### src/rtl/seq_shift_add_mult.sv
// Sequential unsigned 32x32->64 shift-and-add multiplier.
// One adder pass per clock through a selectable 32-bit adder.
module cla32bit (
  input  logic [31:0] A,
  input  logic [31:0] B,
  input  logic        CarryIn,
  output logic [31:0] Result,
  output logic        CarryOut
);
  logic [31:0] g;
  logic [31:0] p;
  logic [31:0] c;
  logic [8:0]  bc;
  logic [7:0]  gg;
  logic [7:0]  pg;

  assign g = A & B;
  assign p = A ^ B;

  // 4-bit lookahead groups, group carries chained by group g/p
  always_comb begin
    int j;
    bc = '0;
    c  = '0;
    gg = '0;
    pg = '0;
    bc[0] = CarryIn;
    for (int k = 0; k < 8; k++) begin
      j = 4 * k;
      c[j]   = bc[k];
      c[j+1] = g[j] | (p[j] & bc[k]);
      c[j+2] = g[j+1] | (p[j+1] & g[j])
             | (p[j+1] & p[j] & bc[k]);
      c[j+3] = g[j+2] | (p[j+2] & g[j+1])
             | (p[j+2] & p[j+1] & g[j])
             | (p[j+2] & p[j+1] & p[j] & bc[k]);
      gg[k]  = g[j+3] | (p[j+3] & g[j+2])
             | (p[j+3] & p[j+2] & g[j+1])
             | (p[j+3] & p[j+2] & p[j+1] & g[j]);
      pg[k]  = &p[j+:4];
      bc[k+1] = gg[k] | (pg[k] & bc[k]);
    end
  end

  assign Result   = p ^ c;
  assign CarryOut = bc[8];
endmodule

module cbya32bit (
  input  logic [31:0] A,
  input  logic [31:0] B,
  input  logic        CarryIn,
  output logic [31:0] Result,
  output logic        CarryOut
);
  logic [31:0] g;
  logic [31:0] p;
  logic [31:0] c;
  logic [8:0]  bc;

  assign g = A & B;
  assign p = A ^ B;

  // ripple inside 4-bit blocks; a fully propagating block bypasses
  always_comb begin
    int   j;
    logic r;
    bc = '0;
    c  = '0;
    bc[0] = CarryIn;
    for (int k = 0; k < 8; k++) begin
      j = 4 * k;
      r = bc[k];
      for (int i = 0; i < 4; i++) begin
        c[j+i] = r;
        r = g[j+i] | (p[j+i] & r);
      end
      bc[k+1] = (&p[j+:4]) ? bc[k] : r;
    end
  end

  assign Result   = p ^ c;
  assign CarryOut = bc[8];
endmodule

module seq_shift_add_mult #(
  parameter int ADDER_SEL = 0,
  parameter int WIDTH     = 32
) (
  input  logic               clk,
  input  logic               rst,
  input  logic               in_valid,
  output logic               in_ready,
  input  logic [WIDTH-1:0]   A,
  input  logic [WIDTH-1:0]   B,
  output logic               out_valid,
  input  logic               out_ready,
  output logic [2*WIDTH-1:0] Product,
  output logic               HiNonZero
);
  if (WIDTH != 32) begin : g_width_err
    $error("seq_shift_add_mult: WIDTH must be 32");
  end

  typedef enum logic [1:0] {
    IDLE,
    RUN,
    DONE
  } state_t;

  state_t      state_q;
  state_t      state_d;
  logic [31:0] mcand_q;
  logic [31:0] hi_q;
  logic [31:0] lo_q;
  logic [4:0]  count_q;
  logic [63:0] prod_q;
  logic        hnz_q;
  logic [31:0] addb;
  logic [31:0] sum;
  logic        cout;
  logic [63:0] nxt;

  assign addb = lo_q[0] ? mcand_q : 32'h0;

  if (ADDER_SEL == 0) begin : g_cla
    cla32bit u_add (
      .A        (hi_q),
      .B        (addb),
      .CarryIn  (1'b0),
      .Result   (sum),
      .CarryOut (cout)
    );
  end else begin : g_cbya
    cbya32bit u_add (
      .A        (hi_q),
      .B        (addb),
      .CarryIn  (1'b0),
      .Result   (sum),
      .CarryOut (cout)
    );
  end

  // carry re-enters at the top as the pair shifts right
  assign nxt = {cout, sum, lo_q[31:1]};

  always_comb begin
    state_d   = state_q;
    in_ready  = 1'b0;
    out_valid = 1'b0;
    unique case (state_q)
      IDLE: begin
        in_ready = 1'b1;
        if (in_valid) state_d = RUN;
      end
      RUN: begin
        if (count_q == 5'd31) state_d = DONE;
      end
      DONE: begin
        out_valid = 1'b1;
        if (out_ready) state_d = IDLE;
      end
      default: state_d = IDLE;
    endcase
  end

  always_ff @(posedge clk) begin
    if (rst) begin
      state_q <= IDLE;
      mcand_q <= '0;
      hi_q    <= '0;
      lo_q    <= '0;
      count_q <= '0;
      prod_q  <= '0;
      hnz_q   <= 1'b0;
    end else begin
      state_q <= state_d;
      if (state_q == IDLE && in_valid) begin
        mcand_q <= A;
        lo_q    <= B;
        hi_q    <= '0;
        count_q <= '0;
      end
      if (state_q == RUN) begin
        {hi_q, lo_q} <= nxt;
        count_q      <= count_q + 5'd1;
        if (count_q == 5'd31) begin
          prod_q <= nxt;
          hnz_q  <= |nxt[63:32];
        end
      end
    end
  end

  assign Product   = prod_q;
  assign HiNonZero = hnz_q;
endmodule
### config.mk
export PLATFORM = ihp-sg13g2
export DESIGN_NAME = seq_shift_add_mult
export DESIGN_NICKNAME = d
export VERILOG_FILES = /design/src/rtl/seq_shift_add_mult.sv
export SDC_FILE = /design/constraint.sdc
export NUM_CORES = 1
export LEC_CHECK = 0
export ABC_AREA = 1
export BUFFER_PORTS_ARGS = -buffer_cell sg13g2_buf_2
export CAP_MARGIN = 20
export CORE_AREA = 18 18 219 222
export DETAILED_ROUTE_END_ITERATION = 12
export DIE_AREA = 0 0 237 240
export SLEW_MARGIN = 30
export SYNTH_ARGS = -nofsm -noshare
export SYNTH_HDL_FRONTEND = slang
export SYNTH_HIERARCHICAL = 1
export SYNTH_SLANG_ARGS = --single-unit
### constraint.sdc
create_clock -name clk -period 5.62 [get_ports clk]
set_input_delay 1.124 -clock clk [delete_from_list [all_inputs] [get_ports clk]]
set_output_delay 1.124 -clock clk [all_outputs]
set_load 0.02 [all_outputs]
==> results of run 1 <==
==> per-stage QoR <==
| stage | utilization [%] | cell area [sq um] |
|---|---|---|
| after detailed placement | 48.0 | 19300 |
| after CTS | 51.8 | 20800 |
| after global placement | 48.0 | 19300 |
| final | 51.8 | 20800 |
| after floorplan | - | 17900 |
| after global routing | 51.8 | 20800 |
==> power by group <==
group          total [mW]  switching, mW  internal, mW
clock                1.25          0.400         0.848
sequential           1.69         0.0157          1.67
combinational       0.185          0.124        0.0608
==> worst register-to-register path: cells and delay by family (launching register included) <==
family                 cells  stage delay [ps]
AOI/OAI and AO/OA          1               80
buffers and inverters      1               70
DFF                        1              260
and+or+nand+nor           57             3370
==> layer usage <==
layer / up-vias / share of wire [%]
Metal1: 4534 / -
Metal2: 3496 / 54
Metal3: 95 / 45
Metal4: 0 / 1.5
Metal5: - / 0
==> cell usage after synthesis, drive strengths merged <==
library cell	n
a21oi	110
dfrbpq	168
a21o	1
nor2b	8
nand2	211
nor3	2
inv	154
tiehi	1
or2	9
tielo	1
xor2	32
nor2	219
nand4	64
nand3b	1
buf	80
xnor2	14
nand3	10
and2	1
nand2b	1
a22oi	32
o21ai	75
==> cells by family (layout without fill, tap and decap cells) <==
family	Yosys count	count (layout)	synth area share, %
other cells	2	169	0.0869
compound gates	218	218	12.2
xor+xnor	46	46	4.00
buf+inv	234	453	8.79
simple gates	526	526	25.6
flops	168	168	49.3
==> registers in the layout, summed over array words and instances, names as in the netlist <==
name / count
state_q: 2
count_q: 5
lo_q: 32
Product: 64
hi_q: 32
HiNonZero: 1
mcand_q: 32
==> cell type report <==
| cell class | instances | area, sq um | share of cell area [%] |
|---|---|---|---|
| flip-flops and latches | 168 | 8230 | 39.5 |
| multi-input cells | 790 | 6990 | 33.5 |
| repair buffers | 242 | 2000 | 9.59 |
| clock buffers | 49 | 1500 | 7.22 |
| tie cells | 169 | 1230 | 5.89 |
| inverters | 154 | 849 | 4.07 |
| clock inverters | 8 | 43.5 | 0.209 |
==> how the worst min path moves through the flow <==
stage / endpoint / from / depth (start not counted) / slack [ps]
2_1_floorplan: mcand_q[8] / mcand_q[8] / 2 / 270
3_3_place_gp: mcand_q[25] / mcand_q[25] / 2 / 280
3_5_place_dp: mcand_q[13] / mcand_q[13] / 2 / 280
4_1_cts: mcand_q[3] / mcand_q[3] / 2 / 290
5_1_grt: mcand_q[30] / mcand_q[30] / 2 / 300
6_report: mcand_q[1] / mcand_q[1] / 2 / 280
==> metrics.md, run 1 <==
| Metric | Value |
|---|---|
| Status | finished with violations |
| Failing checks | fanout limit |
| Initial DRC Count | about 360 |
| Share of cells above drive strength 1 | around 15% |
| Seq/Total Area, Yosys | 49.3% |
| Worst path max stage delay | 260 ps |
| GPL Wtd Cong | between 0.5 and 0.6 |
| Drt pass-1 iters | 5 |
| Total die area | about 0.057 sq mm |
| DRC Markers | 0 |
| Routed wl Metal4 | 496 um |
| CP endpoint | HiNonZero |
| Worst R2R Setup Slack | roughly 1700 ps |
| Worst r2r src | lo_q[0] |
| Clock tree sinks | between 150 and 200 |
| Setup WS post-layout | 1710 ps |
| Worst Tran Pin Value | approximately 330 ps |
| Critical path's most frequent cell | nand2_2 |
| Peak VDD IR | ~4.9 mV |
| CP startpoint kind | flip-flop |
| Metal4 Use GR | 0% |
| CTS Buffer Depth | 3 |
| Metal2 GRT Util | a little under a fifth |
| CP top delay family | simple AND/OR/NAND/NOR gates |
| Max-slew violation count | 0 |
| Clk Latency, worst-skew pair | approximately 370 ps |
| F_max | between 0.2 and 0.3 GHz |
| Worst hold margin | 285 ps |
| Die width | about 240 um |
| CTS Hold Bufs | 0 |
| Worst Clk Skew | 7.52 ps |
| Well Taps | 0 |
| Worst min-delay path class | reg2reg |
| Grt peak-use layer | Metal2 |
| Htree depth | 5 |
| DPL Wire Length | roughly 26000 um |
| Antenna Cells | 0 |
| WL Metal2 | between 15000 and 20000 um |
| Largest net degree at the start of global routing | 17 |
| RR Endpoint | HiNonZero |
| Crit path time final | slightly below 4000 ps |
| # resized after CTS | 0 |
| CTS Buf Count | around 50 |
| Post-place setup slack | 1760 ps |
| Drt total wl | 32800 um |
| Power Total | around 3.1 mW |
| Total global routing overflow | 0 |
| Initial antenna violation count | 0 |
| CP Depth | 59 |
| CP arrival | between 4000 and 5000 ps |
| Clock input transition at the sequential cells of the worst setup and hold paths | about 30 ps |
| Slowest cell on crit path | dfrbpq_1 |
| Synth top area cells | dfrbpq_1 (49%), nor2_1 (9.5%), nand2_1 (7.4%) |
| Global Route Metal3 Usage | roughly an eighth |
| Vias | roughly 8k |
| Mapped Area | 0.0167 sq mm |
| Flops & latches, synth | 168 |
| Worst Path Class, Setup | reg2reg |
| Yosys cell types | 27 |
| I/O pins | about 140 |
| CTS root buf | buf_8 |
| Max FO, Critical Path | 8 |
| Routed vias/inst | 5.14 |
| Final Hold Viols | 0 |
| Crit path launch | lo_q[0] |
| TNS Setup | 0 ps |
| Syn Area/Cell | between 10 and 15 sq um |
| Max-cap violations | 0 |
| Number of global-route vias before repair | 8446 |
| Dpl cells | roughly 1.5k |
| P&R area growth vs syn | 24.8% |
| Most frequent cells in the layout | nor2_1 (218), nand2_1 (171), dfrbpq_1 (168), tiehi (168), inv_1 (160) |
| Num rows | between 50 and 60 |
| R2R depth | just under 60 |
| GRT Total Usage | 7.71% |
| Slew headroom | 86.8% |
| Die Span Y | around 240 um |
| Starting density of the core | about two fifths |
| Leak | roughly 1300 nW |
| Share of the synthesized area in the top cell type | between 40% and 50% |
| Core area | between 0.04 and 0.05 sq mm |
| Clock tree from TritonCTS | built |
| CP endpoint kind | flip-flop |
| Largest area contributor in the netlist | dfrbpq_1 |
| Most common cell after layout, fill and taps aside | nor2_1 |
| CP required | a little under 6000 ps |
| Power per cell area | between 100 and 150 mW/mm^2 |
| Pins over their fanout limit | 1 |
| Ys Warns | 4 |
| Post-Synthesis Cells | 1194 |
| Final setup viols | 0 |
| First-pass GRT wire length | approximately 53000 um |
| Filler cells | between 2k and 2.5k |
| Final cycle utilization of the critical path | approximately 70% |
| Unrepaired setup endpoints after global routing | false |
| PortBufs | between 100 and 150 |
| Metal3 wire length | approximately 15000 um |
| WL/cell | slightly above 20 um |
| Final nets | ~1.6k |
| Antenna viol nets, final | 0 |
| Buf/Inv on CP | 1 |
| Post-Layout Cell Count | 1580 |
| Setup bufs post-CTS | 0 |
Note: power is estimated with default switching activity, not from simulation.
==> run 2: changes to the inputs <==
==> constraint.sdc (replaced) <==
create_clock -name clk -period 3.4 [get_ports clk]
set_input_delay 0.68 -clock clk [delete_from_list [all_inputs] [get_ports clk]]
set_output_delay 0.68 -clock clk [all_outputs]
set_load 0.02 [all_outputs]
==> run 2 against run 1 <==
- the flow finishes with violations (fanout limit, setup timing)
- critical path type unchanged
- critical endpoint unchanged
- flip-flop and latch count unchanged
- power is 66% higher
- highest routed layer is now Metal5
- combinational power rose by 80%
- sequential share of layout area is 1.8 points lower
- worst setup slack worse by 2000 ps
- largest cell class unchanged
- global-route usage increased by 0.76 points
- clock-buffer cell count unchanged
==> metrics.md, run 2 (synthesis gave the netlist of run 1 again) <==
| Metric | Value |
|---|---|
| Peak VDD IR | 3.57 mV |
| Core area | 0.0402 sq mm |
| Filler cells | 2365 |
| Antenna Cells | 0 |
| R2R depth | 60 |
| TNS Setup | -2550 ps |
| Crit path time final | between 3000 and 4000 ps |
| CTS Hold Bufs | 0 |
| WL/cell | 20.9 um |
| Worst min-delay path class | reg2reg |
| Worst path max stage delay | about 200 ps |
| Power Total | between 5 and 6 mW |
| Max-slew violation count | 0 |
| WL Metal2 | around 19000 um |
| Antenna viol nets, final | 0 |
| Psw | between 0.9 and 1 mW |
| CTS root buf | buf_8 |
| Final nets | roughly 1.8k |
| CTS Buf Count | between 40 and 50 |
| Total global routing overflow | 0 |
| Num rows | 53 |
| Metal3 wire length | around 15000 um |
| Critical path's most frequent cell | nand2_2 |
| Largest net degree at the start of global routing | 17 |
| HP Start | mcand_q[30] |
| Post-Layout Cell Count | 1700 |
| GPL Wtd Cong | around 0.52 |
| Die width | 237 um |
| Worst Clk Skew | just under 6 ps |
| GRT Total Usage | under 10% |
| Clock group share of total power | between 30% and 40% |
| Sw Share | between 10% and 20% |
| Storage cell area | approximately 0.008 sq mm |
| Worst Path Class, Setup | reg2reg |
| Final setup viols | 12 |
| CTS Buffer Depth | 3 |
| Vias | just under 9k |
| Clock tree sinks | 168 |
| CP required | 3650 ps |
| Worst R2R Setup Slack | -330 ps |
| Drt total wl | 35500 um |
| Most frequent cells in the layout | buf_1 (220), nor2_1 (210), tiehi (168), dfrbpq_1 (167), nand2_1 (161) |
| Worst r2r src | lo_q[0] |
| Most common cell after layout, fill and taps aside | buf_1 |
| Hold Crit Depth | 2 |
| Post-place setup slack | -235 ps |
| Starting density of the core | around two fifths |
| Number of global-route vias before repair | a little over 9k |
| Status | finished with violations |
| Routed vias/inst | approximately 5 |
| Max FO, Critical Path | 4 |
| Combinational share of power | ~6.4% |
| Flop pwr share | 53.7% |
| CP endpoint kind | flip-flop |
| DRC Markers | 0 |
| F_max | 0.268 GHz |
| Crit path launch | lo_q[0] |
| P_int | between 4 and 5 mW |
| Area of the multi-input gates | 0.00708 sq mm |
| PortBufs | ~130 |
| Clock tree from TritonCTS | built |
| Max-cap violations | 0 |
| Final cycle utilization of the critical path | 110% |
| I/O pins | about 140 |
| Hold path endpoint | mcand_q[30] |
| DPL Wire Length | 26300 um |
| Power per cell area | ~240 mW/mm^2 |
| Final Hold Viols | 0 |
| Total die area | 0.0569 sq mm |
| CP startpoint kind | flip-flop |
| P&R area growth vs syn | 30.8% |
| Drt pass-1 iters | 5 |
| Share of cells above drive strength 1 | approximately 16% |
| Failing checks | fanout limit, setup timing |
| Setup WS post-layout | -329 ps |
| Max FFs per register | 64 |
| Slew headroom | between 80% and 90% |
| Worst Tran Pin Value | roughly 270 ps |
| First-pass GRT wire length | around 57000 um |
| Routed wl Metal4 | about 1400 um |
| Die Span Y | around 240 um |
| Initial DRC Count | 360 |
| Initial antenna violation count | 0 |
| Well Taps | 0 |
| RR Endpoint | HiNonZero |
| Dpl cells | 1560 |
| Unrepaired setup endpoints after global routing | true |
| Leak | about 1200 nW |
| Slowest cell on crit path | dfrbpq_2 |
| Htree depth | 5 |
| Clk Latency, worst-skew pair | 370 ps |
| Clock input transition at the sequential cells of the worst setup and hold paths | approximately 30 ps |
| CP arrival | roughly 4000 ps |
| Pins over their fanout limit | 1 |
[run 2: final cells by class]
class                      count  share of cell area, %
clock inverter                 8                  0.199
multi-input combinational    790                   32.4
timing repair buffer         362                   13.3
tie                          169                   5.61
clock buffer                  49                   6.88
inverter                     154                   3.94
sequential                   168                   37.7
[run 2: timing repair]
item                       CTS  global route
setup buffers               93            20
pin swaps                    7            12
setup endpoints to repair   10            21
gates resized for setup      7            27
[run 2: routing by layer]
layer   part of all wire (%)  track usage (%)  vias to the layer above
Metal5                 0.037                0                        -
Metal4                   3.9            0.830                        5
Metal3                    43             13.2                      167
Metal2                    53             20.5                     3772
Metal1                     -                -                     4779
[run 2: stage by stage]
stage	instance area, sq um	hold WS [ps]	utilization, %
after global placement	19600	279	48.7
after detailed placement	19600	281	48.7
after floorplan	18000	265	-
final	21800	283	54.4
after global routing	21800	301	54.4
after CTS	21800	288	54.3
[run 2: how the worst max path moves through the flow]
stage | to | slack (ps) | cells after the start
2_1_floorplan | HiNonZero | -50 | 60
3_3_place_gp | HiNonZero | -90 | 59
3_5_place_dp | HiNonZero | -240 | 57
4_1_cts | HiNonZero | -110 | 58
5_1_grt | HiNonZero | -620 | 60
6_report | HiNonZero | -330 | 60
[run 2: worst max-delay path, delay by kind of cell (launching register included)]
family | cells | cell delay (ps)
flops | 1 | 200
simple gates | 56 | 3080
buf+inv | 3 | 240
xor+xnor | 1 | 110
[run 2: power by group through the flow]
stage               combinational [mW]  clock (mW)  sequential [mW]
finish                           0.333        2.07             2.79
CTS                              0.321        2.10             2.79
floorplan                        0.217           0             2.80
global route                     0.383        2.19             2.79
global placement                 0.305           0             2.81
detailed placement               0.308           0             2.81
==> run 3: changes to the inputs <==
--- a/config.mk
+++ b/config.mk
@@ -11,6 +11,7 @@
 export CORE_AREA = 18 18 219 222
 export DETAILED_ROUTE_END_ITERATION = 12
 export DIE_AREA = 0 0 237 240
+export RECOVER_POWER = 25
 export SLEW_MARGIN = 30
 export SYNTH_ARGS = -nofsm -noshare
 export SYNTH_HDL_FRONTEND = slang
==> run 3 against run 2 <==
- the run still ends with fanout limit, setup timing unresolved
- power barely moved
- highest routed layer unchanged
- combinational power barely moved
- flip-flop and latch count did not move
- worst hold slack stayed put
- fmax barely moved
- sequential share of layout area about the same
- die area is the same
- sequential power about the same
==> metrics.md, run 3 (synthesis gave the netlist of run 1 again) <==
| Metric | Value |
|---|---|
| Setup WS post-layout | -329 ps |
| P&R area growth vs syn | 30.7% |
| GPL Wtd Cong | 0.518 |
| Power per cell area | approximately 240 mW/mm^2 |
| Worst Path Class, Setup | reg2reg |
| Crit path time final | 3730 ps |
| CP startpoint kind | flip-flop |
| Share of cells above drive strength 1 | 15.5% |
| Slowest cell on crit path | dfrbpq_2 |
| Vias | 8726 |
| Metal3 wire length | around 15000 um |
| WL/cell | 20.9 um |
| CP arrival | 3980 ps |
| Total global routing overflow | 0 |
| Clk Latency, worst-skew pair | roughly 370 ps |
| CP required | around 3700 ps |
| Failing checks | fanout limit, setup timing |
| Final cycle utilization of the critical path | 110% |
| CTS Hold Bufs | 0 |
| Initial DRC Count | between 300 and 400 |
| Number of global-route vias before repair | 9190 |
| Peak VDD IR | around 3.6 mV |
| CTS root buf | buf_8 |
| Final core utilization | 54.3% |
| Post-place setup slack | -235 ps |
| Worst path max stage delay | ~200 ps |
| PortBufs | approximately 130 |
| Die width | 237 um |
| Worst Clk Skew | between 5 and 6 ps |
| Final nets | between 1.5k and 2k |
| Antenna viol nets, final | 0 |
| Htree depth | 5 |
| DPL Wire Length | between 20000 and 30000 um |
| Most common cell after layout, fill and taps aside | buf_1 |
| Clock input transition at the sequential cells of the worst setup and hold paths | roughly 30 ps |
| Total die area | ~0.057 sq mm |
| Antenna Cells | 0 |
| Core area | roughly 0.04 sq mm |
| Clock tree from TritonCTS | built |
| CTS Buf Count | between 40 and 50 |
| Fin area | 0.0218 sq mm |
| Post-placement cell area | between 0.015 and 0.02 sq mm |
| Num rows | 53 |
| Storage cell area | around 0.008 sq mm |
| Most frequent cells in the layout | buf_1 (231), nor2_1 (210), tiehi (168), dfrbpq_1 (167), nand2_1 (161) |
| Worst min-delay path class | reg2reg |
| Worst Tran Pin Value | between 200 and 300 ps |
| Routed wl Metal4 | 1460 um |
| GRT Total Usage | under 10% |
| Final setup viols | 12 |
| Leak | approximately 1200 nW |
| Clock tree sinks | approximately 170 |
| Initial antenna violation count | 0 |
| Critical path's most frequent cell | nand2_2 |
| CTS Buffer Depth | 3 |
| Area of the multi-input gates | roughly 0.0071 sq mm |
| Well Taps | 0 |
| Status | finished with violations |
| CP endpoint kind | flip-flop |
| Drt total wl | around 35000 um |
| Largest net degree at the start of global routing | 17 |
| Routed vias/inst | between 5 and 6 |
| F_max | 0.268 GHz |
| Unrepaired setup endpoints after global routing | true |
| First-pass GRT wire length | 57300 um |
| I/O pins | ~140 |
| Top Layer Used | Metal5 |
| Max-slew violation count | 0 |
| Starting density of the core | 41.5% |
| Drt pass-1 iters | 5 |
| Filler cells | 2369 |
| Max FFs per register | 64 |
| Max-cap violations | 0 |
| Pins over their fanout limit | 1 |
| Die Span Y | about 240 um |
| Final Hold Viols | 0 |
| Max FO, Critical Path | 4 |
| DRC Markers | 0 |
| WL Metal2 | approximately 19000 um |
| Slew headroom | 89.2% |
-- run 3: path summary, 6_finish.rpt --
check | from | slack (ps) | endpoint | cells past startpoint
min | mcand_q[30] | 280 | mcand_q[30] | 2
max reg2reg | lo_q[0] | -330 | HiNonZero | 60
max | lo_q[0] | -330 | HiNonZero | 60
min reg2reg | mcand_q[30] | 280 | mcand_q[30] | 2
-- run 3: worst max-delay path, delay by kind of cell, from the launching register on --
family | cells | cell delay, ps
xor gates and xnor gates | 1 | 110
and+or+nand+nor | 56 | 3080
buffers and inverters | 3 | 240
DFF | 1 | 200
-- run 3: area by class of cell --
class,count,share of cell area (%)
flip-flops and latches,168,37.7
multi-input cells,790,32.4
repair buffers,362,13.2
clock buffers,49,6.89
tie cells,169,5.62
inverters,154,3.95
clock inverters,8,0.199
-- run 3: per-layer routing --
metal	track usage, %	up-vias
Metal5	0	-
Metal4	0.830	3
Metal2	20.5	3768
Metal3	13.2	175
Metal1	-	4780
-- run 3: timing repair --
item	in CTS	in global routing
setup buffers	93	20
setup endpoints to repair	10	21
gates resized for setup	7	27
pin swaps	7	12
-- run 3: report_power, final --
part / switching (mW) / internal, mW / total [mW]
Sequential: 0.0259 / 2.76 / 2.79
Clock: 0.665 / 1.40 / 2.07
Combinational: 0.219 / 0.114 / 0.333
-- run 3: stage by stage --
stage                     std cells  TNS [ps]  hold slack [ps]  power, mW
after floorplan                1361     -47.5              265       3.02
after global placement         1560      -160              279       3.11
after detailed placement       1560     -1040              281       3.12
after CTS                      1710      -185              288       5.21
after global routing           1700     -6930              301       5.37
final                          1700     -2550              283       5.19
